===== src/rtl/accel_pkg.sv =====
// accel_pkg: types shared by the layer scheduler and its per-channel DMA handshake.
package accel_pkg;
    typedef enum logic [2:0] {IDLE, LD_W, LD_I, COMP, WAIT_C, ST_O, REL, FIN} tile_state_e;
    typedef enum logic [1:0] {ChInput, ChWeight, ChOutput} dma_ch_e;
    localparam int NUM_CH = 3;
endpackage


===== src/rtl/dma_req_hs.sv =====
// dma_req_hs: registered req for one DMA channel, raised while go_i is held and dropped after ack.
module dma_req_hs (
    input  logic clk_i,
    input  logic rst_i,
    input  logic go_i,
    input  logic ack_i,
    output logic req_o,
    output logic done_o
);
    logic req_q, req_d;
    always_comb req_d = req_q ? !ack_i : go_i;
    always_ff @(posedge clk_i or posedge rst_i) begin
        if (rst_i) req_q <= 1'b0;
        else req_q <= req_d;
    end
    assign req_o  = req_q;
    assign done_o = req_q & ack_i;
endmodule


===== src/rtl/tile_sched.sv =====
// tile_sched: sequences weight/input loads, compute and output stores for every tile of a layer.
module tile_sched
    import accel_pkg::*;
#(
    parameter int AW            = 32,
    parameter int TW            = 16,
    parameter int WEIGHT_RELOAD = 0
) (
    input  logic          clk_i,
    input  logic          rst_i,
    input  logic          start_i,
    input  logic          abort_i,
    input  logic [TW-1:0] num_tiles_i,
    input  logic [AW-1:0] input_base_i,
    input  logic [AW-1:0] weight_base_i,
    input  logic [AW-1:0] output_base_i,
    input  logic [AW-1:0] input_stride_i,
    input  logic [AW-1:0] output_stride_i,
    input  logic [AW-1:0] input_len_i,
    input  logic [AW-1:0] weight_len_i,
    output logic [AW-1:0] input_base_addr_o,
    output logic [AW-1:0] weight_base_addr_o,
    output logic [AW-1:0] output_base_addr_o,
    output logic [AW-1:0] input_len_o,
    output logic [AW-1:0] weight_len_o,
    output logic          input_req_o,
    output logic          weight_req_o,
    output logic          output_req_o,
    input  logic          input_ack_i,
    input  logic          weight_ack_i,
    input  logic          output_ack_i,
    output logic          comp_start_o,
    input  logic          comp_done_i,
    output logic [TW-1:0] tile_idx_o,
    output logic          busy_o,
    output logic          done_o,
    output logic          aborted_o
);
    tile_state_e state_q, state_d;
    dma_ch_e ch_q, ch_d;
    logic abort_q, abort_d, done_q, aborted_q, aborted_d;
    logic [TW-1:0] ntiles_q, tile_q, tile_d;
    logic [AW-1:0] in_q, in_d, out_q, out_d, w_q, in_str_q, out_str_q, in_len_q, w_len_q;
    logic [NUM_CH-1:0] go, ack, req, hs_done;
    logic load, last, acks_idle;

    assign load      = state_q == IDLE && start_i;
    assign last      = tile_q == ntiles_q - TW'(1);
    assign ack       = {output_ack_i, weight_ack_i, input_ack_i};
    assign go        = {state_q == ST_O, state_q == LD_W, state_q == LD_I};
    assign acks_idle = ack == '0;

    for (genvar c = 0; c < NUM_CH; c++) begin : g_hs
        dma_req_hs u_hs (
            .clk_i  (clk_i),
            .rst_i  (rst_i),
            .go_i   (go[c]),
            .ack_i  (ack[c]),
            .req_o  (req[c]),
            .done_o (hs_done[c])
        );
    end

    // An abort seen during a DMA phase is remembered and honoured once the DMA has released.
    always_comb begin
        state_d   = state_q;
        ch_d      = ch_q;
        abort_d   = abort_q;
        aborted_d = 1'b0;
        tile_d    = tile_q;
        in_d      = in_q;
        out_d     = out_q;
        case (state_q)
            IDLE: begin
                abort_d = 1'b0;
                if (start_i) begin
                    state_d = num_tiles_i == '0 ? FIN : LD_W;
                    tile_d  = '0;
                    in_d    = input_base_i;
                    out_d   = output_base_i;
                end
            end
            LD_W, LD_I, ST_O: begin
                abort_d = abort_q | abort_i;
                if (|hs_done) begin
                    state_d = REL;
                    ch_d    = state_q == LD_W ? ChWeight : state_q == LD_I ? ChInput : ChOutput;
                end
            end
            COMP: begin
                state_d   = abort_i ? IDLE : WAIT_C;
                aborted_d = abort_i;
            end
            WAIT_C: begin
                state_d   = abort_i ? IDLE : comp_done_i ? ST_O : WAIT_C;
                aborted_d = abort_i;
            end
            REL: begin
                abort_d = abort_q | abort_i;
                if (acks_idle) begin
                    if (ch_q == ChOutput && last) state_d = FIN;
                    else if (abort_d) begin
                        state_d   = IDLE;
                        aborted_d = 1'b1;
                    end
                    else if (ch_q == ChWeight) state_d = LD_I;
                    else if (ch_q == ChInput) state_d = COMP;
                    else begin
                        state_d = WEIGHT_RELOAD != 0 ? LD_W : LD_I;
                        tile_d  = tile_q + TW'(1);
                        in_d    = in_q + in_str_q;
                        out_d   = out_q + out_str_q;
                    end
                end
            end
            default: state_d = IDLE;
        endcase
    end

    always_ff @(posedge clk_i or posedge rst_i) begin
        if (rst_i) begin
            state_q   <= IDLE;
            ch_q      <= ChInput;
            abort_q   <= 1'b0;
            done_q    <= 1'b0;
            aborted_q <= 1'b0;
            ntiles_q  <= '0;
            tile_q    <= '0;
            in_q      <= '0;
            out_q     <= '0;
            w_q       <= '0;
            in_str_q  <= '0;
            out_str_q <= '0;
            in_len_q  <= '0;
            w_len_q   <= '0;
        end else begin
            state_q   <= state_d;
            ch_q      <= ch_d;
            abort_q   <= abort_d;
            done_q    <= state_q == FIN;
            aborted_q <= aborted_d;
            tile_q    <= tile_d;
            in_q      <= in_d;
            out_q     <= out_d;
            if (load) begin
                ntiles_q  <= num_tiles_i;
                w_q       <= weight_base_i;
                in_str_q  <= input_stride_i;
                out_str_q <= output_stride_i;
                in_len_q  <= input_len_i;
                w_len_q   <= weight_len_i;
            end
        end
    end

    assign input_base_addr_o  = in_q;
    assign weight_base_addr_o = w_q;
    assign output_base_addr_o = out_q;
    assign input_len_o        = in_len_q;
    assign weight_len_o       = w_len_q;
    assign input_req_o        = req[ChInput];
    assign weight_req_o       = req[ChWeight];
    assign output_req_o       = req[ChOutput];
    assign comp_start_o       = state_q == COMP;
    assign tile_idx_o         = tile_q;
    assign busy_o             = state_q != IDLE;
    assign done_o             = done_q;
    assign aborted_o          = aborted_q;
endmodule


===== config.mk =====
export PLATFORM = ihp-sg13g2
export DESIGN_NAME = tile_sched
export DESIGN_NICKNAME = d
export VERILOG_FILES = /design/src/rtl/accel_pkg.sv /design/src/rtl/dma_req_hs.sv /design/src/rtl/tile_sched.sv
export SDC_FILE = /design/constraint.sdc
export NUM_CORES = 1
export LEC_CHECK = 0
export ABC_AREA = 0
export BUFFER_PORTS_ARGS = -buffer_cell sg13g2_buf_2
export CORE_ASPECT_RATIO = 1.2
export CORE_MARGIN = 22
export CORE_UTILIZATION = 55
export DETAILED_ROUTE_END_ITERATION = 7
export GPL_ROUTABILITY_DRIVEN = 1
export PLACE_DENSITY = 0.83
export REMOVE_ABC_BUFFERS = 1
export SYNTH_ARGS = -nofsm -noshare
export SYNTH_HDL_FRONTEND = slang
export SYNTH_SLANG_ARGS = --single-unit

===== constraint.sdc =====
create_clock -name clk_i -period 6.6 [get_ports clk_i]
set_input_delay 0.66 -clock clk_i [delete_from_list [all_inputs] [get_ports clk_i]]
set_output_delay 0.66 -clock clk_i [all_outputs]
set_load 0.01 [all_outputs]

==> results.sh, run 1 <==
export IMPL_clockRootBuffer="buf_8"
export IMPL_drive_gt1_frac=0.239
export IMPL_clkTransAtPathRegs_ps=30
export IMPL_whs_ps=313
export IMPL_critPathLaunchType="flop"
export IMPL_cts_buffer_depth=3
export IMPL_metal2_length_um=34800
export IMPL_nets=2307
export IMPL_place_congestion=0.603
export IMPL_synth_mux_area_frac=0.110
export IMPL_dieArea_sq_mm=0.0718
export IMPL_vias_per_cell=6.44
export IMPL_htreeDepth=3
export IMPL_rows=64
export IMPL_syn_cell_area_sq_mm=0.0276
export IMPL_setup_tns_ps=0
export IMPL_combPwrFrac=0.363
export IMPL_cts_setup_buffers=0
export IMPL_synth_cell_types=35
export IMPL_numCtsBuffers=43
export IMPL_seqPwrFrac=0.455
export IMPL_num_antenna_cells=0
export IMPL_finalHoldViolCount=0
export IMPL_io_pins=431
export IMPL_die_h_um=289
export IMPL_ys_seq_area_frac=0.475
export IMPL_power_mw=8.23
export IMPL_fp_dieW_um=248
export IMPL_cp_max_fo=6
export IMPL_skew_ps=14.2
export IMPL_slew_headroom=0.818
export IMPL_worstPathArrival_ps=3270
export IMPL_routed_wirelength_um=66200
export IMPL_outcome="finished clean"
export IMPL_p_sw_mw=2.59
export IMPL_p_leak_nw=1280
export IMPL_hpwl_um=53700
export IMPL_synth_top_area_share=0.475
export IMPL_synth_comb_area_leader="simple AND/OR/NAND/NOR gates"
export IMPL_clock_sinks=267
export IMPL_ant_nets=0
export IMPL_portBuffers=430
export IMPL_maxSlewViolCount=0
export IMPL_globalRouteOverflowTotal=0
export IMPL_vias=13300
export IMPL_yosys_area_share_simple=0.158
export IMPL_rsz0062_at_grt="no"
export IMPL_antenna_found_initial=0
export IMPL_synth_compound_area_frac=0.122
export IMPL_crit_type="reg -> reg"
export IMPL_ys_ff_latch=267
export IMPL_use_metal4=0.00433
export IMPL_route_metal3_wl_um=28100
export IMPL_metal4_length_um=3250
export IMPL_grt_pass1_wl_um=98400
export IMPL_pwr_share_clk=0.182
export IMPL_avgSynthCellArea_sq_um=16.5
export IMPL_ir_worst_vdd_v=0.00324
export IMPL_drtPass1Iterations=5
export IMPL_synth_area_leaders="dfrbpq_1 (47%), mux2_1 (11%), o21ai_1 (4.5%), buf_1 (4.4%), xnor2_1 (3.4%)"
export IMPL_postCtsResizedCells=0
export IMPL_grt_util_all_layers=0.118
export IMPL_wl_per_cell_um=32.1
export IMPL_yosysWarnings=1
export IMPL_tritoncts="built"
export IMPL_drtIter0Drc=867
export IMPL_drcViolationCount=0
export IMPL_synth_commonest_cells="dfrbpq_1 (267), buf_1 (167), mux2_1 (167)"
export IMPL_switching_share=0.314
export IMPL_fmax_mhz=324
export IMPL_crit_path_end_kind="flop"
export IMPL_period_share=0.468
export IMPL_coreArea_sq_mm=0.0494
export IMPL_maxCapViolCount=0
export IMPL_synthToLayoutAreaGrowth_pct=18.9
export IMPL_worstSkewPairLatency_ps=310
export IMPL_initial_core_util=0.558
export IMPL_synth_ff_type="dfrbpq_1"
export IMPL_worstPathRequired_ps=6780
export IMPL_use_metal2=0.303
export IMPL_p_int_mw=5.64
export IMPL_hold_buffers=0
export IMPL_tightest_slew_ps=455
export IMPL_hold_class="reg -> reg"
export IMPL_synth_most_common_cell="dfrbpq_1"
export IMPL_synth_top_area_cell="dfrbpq_1"
export IMPL_pwr_density_cell_mw_per_mm2=251
export IMPL_grt_pass1_vias=13158
export IMPL_grt_max_degree=9
export IMPL_gr_max_usage_layer="Metal2"
export IMPL_synth_cells=1669
export IMPL_setup_violations_final=0
export IMPL_tap_cells=0
export IMPL_fanout_violations=0
export IMPL_fin_crit_ps=3090
export IMPL_synth_xor_area_share=0.0553
export IMPL_final_util=0.664
export IMPL_use_metal3=0.178
[kinds of logic (layout without fill, tap and decap cells)]
family,Yosys count,in the layout
simple gates,492,492
compound gates,330,330
buf+inv,308,703
flops,267,267
mux,167,167
xor+xnor,105,105
[final timing paths]
check	start	endpoint	slack, ps	cells after the start
max	ntiles_q[0]	input_base_addr_o[31]	3510	15
min in group asynchronous	rst_i	weight_base_addr_o[14]	620	2
max reg2reg	ntiles_q[0]	input_base_addr_o[31]	3510	15
max in group asynchronous	rst_i	weight_base_addr_o[5]	4610	8
min	weight_base_addr_o[5]	weight_base_addr_o[5]	310	1
min reg2reg	weight_base_addr_o[5]	weight_base_addr_o[5]	310	1
[final cells by class]
type | count | area, sq um
multi-input combinational | 1094 | 12300
inverter | 100 | 548
fill | 2321 | 16600
timing repair buffer | 553 | 4790
clock buffer | 50 | 2070
sequential | 267 | 13100
[sequential cells by signal, indices dropped and copies added, names as in the netlist, 16 cells and up]
register	flops
in_str_q	32
input_base_addr_o	32
input_len_o	32
ntiles_q	16
out_str_q	32
output_base_addr_o	32
tile_idx_o	16
weight_base_addr_o	32
weight_len_o	32
[cell usage in the layout (no fill, tap or decap)]
| cell | synthesis | final |
|---|---|---|
| a21o_1 | 28 | 28 |
| a21oi_1 | 87 | 87 |
| a21oi_2 | 2 | 2 |
| a221oi_1 | 32 | 32 |
| a22oi_1 | 43 | 43 |
| and2_1 | 31 | 31 |
| and3_1 | 8 | 8 |
| and4_1 | 7 | 7 |
| buf_1 | 167 | 123 |
| buf_16 | 0 | 41 |
| buf_2 | 31 | 430 |
| buf_8 | 2 | 9 |
| dfrbpq_1 | 267 | 267 |
| inv_1 | 98 | 98 |
| inv_2 | 2 | 2 |
| mux2_1 | 167 | 167 |
| nand2_1 | 100 | 100 |
| nand2_2 | 2 | 2 |
| nand2b_1 | 23 | 23 |
| nand3_1 | 46 | 46 |
| nand3b_1 | 4 | 4 |
| nand4_1 | 23 | 23 |
| nor2_1 | 124 | 124 |
| nor2_2 | 1 | 1 |
| nor2b_1 | 13 | 13 |
| nor3_1 | 43 | 43 |
| nor3_2 | 3 | 3 |
| nor4_1 | 14 | 14 |
| nor4_2 | 4 | 4 |
| o21ai_1 | 138 | 138 |
| or2_1 | 29 | 29 |
| or3_1 | 12 | 12 |
| or4_1 | 5 | 5 |
| xnor2_1 | 64 | 64 |
| xor2_1 | 41 | 41 |
[critical path, stage by stage (launching register included)]
cell and delay, ps:
dfrbpq_1 210, nor4_2 270, nand4_1 320, nor4_2 250
xor2_1 180, a21oi_2 80, o21ai_1 100, nand4_1 260
o21ai_1 310, buf_1 210, nor2_1 170, buf_1 180
buf_1 160, nand3b_1 70, mux2_1 100, nand3_1 70
[power groups by stage]
stage	combinational, mW	clock [mW]	sequential [mW]
6_report	2.99	1.50	3.75
5_1_grt	3.27	1.56	3.82
4_1_cts	2.97	1.50	3.74
3_5_place_dp	2.96	0	3.74
3_3_place_gp	2.86	0	3.72
2_1_floorplan	2.22	0	3.77
[stage by stage]
| stage | worst slack (ps) | instance area [sq um] | cells |
|---|---|---|---|
| global placement | 3640 | 30700 | 2014 |
| CTS | 3520 | 32800 | 2064 |
| global route | 3280 | 32800 | 2064 |
| floorplan | 387 | 25900 | 1461 |
| detailed placement | 3530 | 30700 | 2014 |
| finish | 3510 | 32800 | 2064 |
[per-layer routing]
layer   part of all wire  vias up
Metal4             0.049        0
Metal5                 0        -
Metal1                 -     6644
Metal3              0.42      497
Metal2              0.53     6159
Note: power is estimated with default switching activity, not from simulation.
==> run 2, diff against run 1 <==
Settings changed: ABC_AREA 0 to 1, CORE_UTILIZATION 55 to 53, PLACE_DENSITY 0.83 to 0.82.
Clock period 6.6 ns to 3.16 ns, I/O delays scaled along.
==> run 2 against run 1 <==
Net effect:
- sequential cell count unchanged
- clock-buffer cell count is the same
- clock skew fell by 4.2 ps
- register-to-register slack got worse by 3300 ps
- clock power up 110%
- first-iteration DRC count down 20%
- non-clock buffer count grew 6
- setup slack lost 3300 ps
- sequential share of layout area grew 2.0 points
- combinational power increased by 82%
- die area down 5.8%
- global-route usage decreased by 0.31 points
==> results.sh, run 2 <==
export IMPL_outcome="finished clean"
export IMPL_avgSynthCellArea_sq_um=16.8
export IMPL_grt_pass1_wl_um=89500
export IMPL_skew_ps=10.1
export IMPL_worstSkewPairLatency_ps=300
export IMPL_final_cell_mix="buf_2 (441), dfrbpq_1 (267), nand2_1 (247)"
export IMPL_slew_headroom=0.780
export IMPL_cpPeakStageDelay_ps=220
export IMPL_synth_area_leaders="dfrbpq_1 (53%), mux2_1 (10%), nand2_1 (7.3%), nor2_1 (4.3%), inv_1 (3.8%)"
export IMPL_whs_ps=176
export IMPL_tritoncts="built"
export IMPL_synthToLayoutAreaGrowth_pct=26.3
export IMPL_hold_class="in -> reg"
export IMPL_critPathLaunchType="flop"
export IMPL_ant_nets=0
export IMPL_hpwl_um=49900
export IMPL_pwr_density_cell_mw_per_mm2=512
export IMPL_drcViolationCount=0
export IMPL_rows=62
export IMPL_syn_cell_area_sq_mm=0.0247
export IMPL_antenna_found_initial=0
export IMPL_vias=12125
export IMPL_fmax_mhz=339
export IMPL_clkTransAtPathRegs_ps=30
export IMPL_coreArea_sq_mm=0.0461
export IMPL_nets=2272
export IMPL_drtPass1Iterations=5
export IMPL_htreeDepth=3
export IMPL_fin_crit_ps=2950
export IMPL_yosysWarnings=1
export IMPL_maxSlewViolCount=0
export IMPL_crit_type="reg -> reg"
export IMPL_ys_seq_area_frac=0.529
export IMPL_setup_ws_ps=214
export IMPL_setup_violations_final=0
export IMPL_fillers=2156
export IMPL_final_util=0.676
export IMPL_vias_per_cell=5.98
export IMPL_synth_top_area_share=0.529
export IMPL_synth_cells=1470
export IMPL_place_congestion=0.604
export IMPL_p_leak_nw=1170
export IMPL_synth_most_common_cell="dfrbpq_1"
export IMPL_tap_cells=0
export IMPL_rrSetupSlack_ps=210
export IMPL_cp_max_fo=4
export IMPL_maxCapViolCount=0
export IMPL_place_ws_ps=167
export IMPL_finalHoldViolCount=0
export IMPL_drive_gt1_frac=0.264
export IMPL_fanout_violations=0
export IMPL_worstPathArrival_ps=3130
export IMPL_grt_pass1_vias=12058
export IMPL_die_h_um=281
export IMPL_globalRouteOverflowTotal=0
export IMPL_routed_wirelength_um=61300
export IMPL_grt_max_degree=9
export IMPL_initial_core_util=0.536
export IMPL_synth_top_area_cell="dfrbpq_1"
export IMPL_hold_buffers=0
export IMPL_cpMostUsedCell="nand2_1"
export IMPL_grt_util_all_layers=0.115
export IMPL_synth_commonest_cells="dfrbpq_1 (267), nand2_1 (247), inv_1 (172)"
export IMPL_synth_cell_types=34
export IMPL_num_antenna_cells=0
export IMPL_dieArea_sq_mm=0.0676
export IMPL_placed_cells=1977
export IMPL_fin_cells=2029
export IMPL_rsz0062_at_grt="yes"
export IMPL_ys_ff_latch=267
export IMPL_critPathSlowestCell="dfrbpq_1"
export IMPL_period_share=0.932
export IMPL_cts_buffer_depth=3
export IMPL_portBuffers=430
export IMPL_crit_path_end_kind="flop"
export IMPL_clockRootBuffer="buf_8"
export IMPL_tightest_slew_ps=551
export IMPL_drtIter0Drc=691
export IMPL_worstPathRequired_ps=3340
export IMPL_final_common_cell="buf_2"
export IMPL_clock_sinks=267
export IMPL_synth_ff_type="dfrbpq_1"
export IMPL_numCtsBuffers=43
export IMPL_fp_dieW_um=241
export IMPL_wl_per_cell_um=30.2
export IMPL_ir_worst_vdd_v=0.0161
export IMPL_io_pins=431
-- run 2: cell count changes after synthesis, moves of 29 or more --
cell / delta
a21oi_1: -34
buf_1: -126
buf_2: -29
inv_1: +74
mux2_1: -31
nand2_1: +147
o21ai_1: -58
-- run 2: per-layer routing --
metal / global-route usage / wire length, um / vias to the layer above / part of all wire
Metal4: 0.00130 / 2150 / 0 / 0.035
Metal2: 0.297 / 32500 / 5650 / 0.53
Metal5: 0 / 0 / - / 0
Metal3: 0.175 / 26600 / 333 / 0.43
Metal1: - / - / 6142 / -
-- run 2: through the flow --
| stage | setup TNS (ps) | area (sq um) | power, mW |
|---|---|---|---|
| final | 0 | 31200 | 16.0 |
| after global routing | -104 | 31200 | 16.8 |
| after CTS | 0 | 31200 | 16.0 |
| after detailed placement | 0 | 29100 | 12.8 |
| after global placement | 0 | 29100 | 12.6 |
| after floorplan | -1796230 | 24200 | 11.7 |
-- run 2: cell type report --
class | instances | area [sq um] | area share
clock buffers | 50 | 2070 | 0.0664
multi-input cells | 978 | 10200 | 0.326
flip-flops and latches | 267 | 13100 | 0.419
repair buffers | 559 | 4910 | 0.157
inverters | 175 | 958 | 0.0307
-- run 2: path summary, 6_finish.rpt --
path,end,from,cells after the start
hold reg to reg,g_hs[2].u_hs.req_o,g_hs[2].u_hs.req_o,2
setup / recovery,input_base_addr_o[30],input_base_addr_o[0],34
max in group asynchronous,in_str_q[29],rst_i,6
hold / removal,out_str_q[14],output_stride_i[14],3
min in group asynchronous,output_base_addr_o[2],rst_i,3
setup reg to reg,input_base_addr_o[30],input_base_addr_o[0],34
-- run 2: cells by family (layout without fill, tap and decap cells) --
group | count (synthesis) | count (layout) | share of synthesized area
and+or+nand+nor | 557 | 557 | 0.181
xor gates and xnor gates | 76 | 76 | 0.0447
buffers and inverters | 225 | 784 | 0.0588
DFF | 267 | 267 | 0.529
muxes | 137 | 137 | 0.101
AOI/OAI and AO/OA | 208 | 208 | 0.0856
-- run 2: worst max-delay path: cells and delay by family (launching register included) --
family | cells | cell delay (ps)
AND/OR/NAND/NOR | 31 | 2180
AO/OA/AOI/OAI | 2 | 330
flip-flops | 1 | 220
buffers and inverters | 1 | 110
-- run 2: where the power goes --
group / total (mW) / switching, mW / internal, mW
clock: 3.11 / 1.03 / 2.09
sequential: 7.42 / 0.717 / 6.71
combinational: 5.45 / 2.92 / 2.53
-- run 2: timing repair --
| item | in CTS | in global routing |
|---|---|---|
| setup buffers | 0 | 2 |
| resized for setup | 0 | 3 |
| setup endpoints to repair | 0 | 31 |
==> run 3, diff against run 2 <==
Settings changed: CELL_PAD_IN_SITES_DETAIL_PLACEMENT from default to 0, CELL_PAD_IN_SITES_GLOBAL_PLACEMENT from default to 1, CORE_UTILIZATION 53 to 38, PLACE_DENSITY 0.82 to default, PLACE_DENSITY_LB_ADDON from default to 0.1.
Clock period 3.16 ns to 2.7 ns, I/O delays scaled along.
==> run 3 against run 2 <==
Net effect:
- non-clock buffer count grew 126
- via count shrank 1.9%
- highest routed layer unchanged
- sequential power grew 16%
- largest power group unchanged
- sequential share of layout area shrank 2.3 points
==> results.sh, run 3 (same netlist as run 2, synthesis figures left out) <==
export IMPL_whs_ps=117
export IMPL_critPathLaunch="output_base_addr_o[2]"
export IMPL_tap_cells=0
export IMPL_cp_max_fo=4
export IMPL_rsz0062_at_grt="yes"
export IMPL_vias=11897
export IMPL_grt_util_all_layers=0.0917
export IMPL_ir_worst_vdd_v=0.0126
export IMPL_grt_pass1_vias=12685
export IMPL_r2r_start="output_base_addr_o[2]"
export IMPL_use_metal2=0.226
export IMPL_grt_pass1_wl_um=92800
export IMPL_clock_sinks=267
export IMPL_outcome="finished clean"
export IMPL_vias_per_cell=5.52
export IMPL_nets=2398
export IMPL_maxSlewViolCount=0
export IMPL_fin_crit_ps=2660
export IMPL_pwr_density_cell_mw_per_mm2=593
export IMPL_routed_wirelength_um=64400
export IMPL_slew_headroom=0.855
export IMPL_setup_ws_ps=42.1
export IMPL_dieArea_sq_mm=0.0895
export IMPL_place_ws_ps=7.57
export IMPL_period_share=0.984
export IMPL_skew_ps=10.4
export IMPL_cts_buffer_depth=3
export IMPL_tritoncts="built"
export IMPL_die_h_um=323
export IMPL_coreArea_sq_mm=0.0641
export IMPL_reg2regPathDepth=31
export IMPL_portBuffers=430
export IMPL_synthToLayoutAreaGrowth_pct=34.0
export IMPL_maxCapViolCount=0
export IMPL_drive_gt1_frac=0.302
export IMPL_cpMostUsedCell="buf_1"
export IMPL_drcViolationCount=0
export IMPL_fanout_violations=0
export IMPL_use_metal3=0.149
export IMPL_worstPathRequired_ps=2870
export IMPL_clockRootBuffer="buf_8"
export IMPL_cpPeakStageDelay_ps=210
export IMPL_hpwl_um=51500
export IMPL_numCtsBuffers=43
export IMPL_final_common_cell="buf_2"
export IMPL_min_path_cells=3
export IMPL_power_mw=19.6
export IMPL_use_metal4=0.0000974
export IMPL_hold_start="input_stride_i[5]"
export IMPL_final_cell_mix="buf_2 (452), dfrbpq_1 (253), buf_1 (199)"
export IMPL_critPathLaunchType="flop"
export IMPL_fin_cells=2155
export IMPL_place_congestion=0.594
export IMPL_crit_path_end_kind="flop"
export IMPL_rows=73
export IMPL_ant_nets=0
export IMPL_hold_class="in -> reg"
export IMPL_setup_violations_final=0
export IMPL_critPathSlowestCell="dfrbpq_2"
export IMPL_finalHoldViolCount=0
export IMPL_gr_max_usage_layer="Metal2"
export IMPL_fp_dieW_um=277
export IMPL_drtPass1Iterations=4
export IMPL_setup_tns_ps=0
export IMPL_io_pins=431
export IMPL_rrSetupSlack_ps=40
export IMPL_worstPathArrival_ps=2830
export IMPL_antenna_found_initial=0
export IMPL_num_antenna_cells=0
export IMPL_placed_cells=1999
export IMPL_tightest_slew_ps=363
export IMPL_worstSkewPairLatency_ps=320
export IMPL_wl_per_cell_um=29.9
export IMPL_clkTransAtPathRegs_ps=30
export IMPL_htreeDepth=3
export IMPL_globalRouteOverflowTotal=0
export IMPL_drtIter0Drc=502
export IMPL_grt_max_degree=9
export IMPL_initial_core_util=0.385
export IMPL_fmax_mhz=376
export IMPL_p_leak_nw=2150
export IMPL_crit_type="reg -> reg"
-- run 3: cell count changes in the layout (fill, tap and decap cells not counted), sizes merged --
cell | before | now
buf | 609 | 735
-- run 3: report_power, final --
part | switching [mW] | internal (mW)
sequential | 0.764 | 7.87
combinational | 3.72 | 3.63
clock | 1.23 | 2.44
total | 5.71 | 13.9
-- run 3: layer usage --
| metal | vias to the layer above | wire length, um |
|---|---|---|
| Metal3 | 132 | 28500 |
| Metal4 | 0 | 808 |
| Metal2 | 5349 | 35100 |
| Metal5 | - | 0 |
| Metal1 | 6416 | - |
-- run 3: worst max-delay path: cells and delay by family, from the launching register on --
| family | cells | cell delay [ps] |
|---|---|---|
| simple gates | 9 | 590 |
| compound gates | 1 | 130 |
| flops | 1 | 210 |
| xor+xnor | 2 | 250 |
| buf+inv | 19 | 1350 |
-- run 3: final cells by class --
| type | instances | area [sq um] |
|---|---|---|
| Sequential cell | 267 | 13100 |
| Clock buffer | 50 | 2070 |
| Inverter | 175 | 980 |
| Timing Repair Buffer | 685 | 6520 |
| Multi-Input combinational cell | 978 | 10400 |
| Fill cell | 3728 | 31000 |
-- run 3: path summary, 6_finish.rpt --
check,to
hold reg to reg,abort_q
max in group asynchronous,input_len_o[21]
setup / recovery,output_base_addr_o[8]
min in group asynchronous,input_len_o[7]
setup reg to reg,output_base_addr_o[8]
hold / removal,in_str_q[5]
-- run 3: timing repair --
| item | in CTS | in global routing |
|---|---|---|
| setup endpoints to repair | 3 | 74 |
| gates resized for setup | 9 | 118 |
| hold buffers | 0 | 0 |
| pin swaps | 6 | 37 |
| setup buffers | 57 | 59 |
-- run 3: stage by stage --
step / utilization / area [sq um]
final: 0.516 / 33100
after global placement: 0.459 / 29400
after CTS: 0.499 / 32000
after detailed placement: 0.459 / 29400
after global routing: 0.516 / 33100
after floorplan: - / 24200
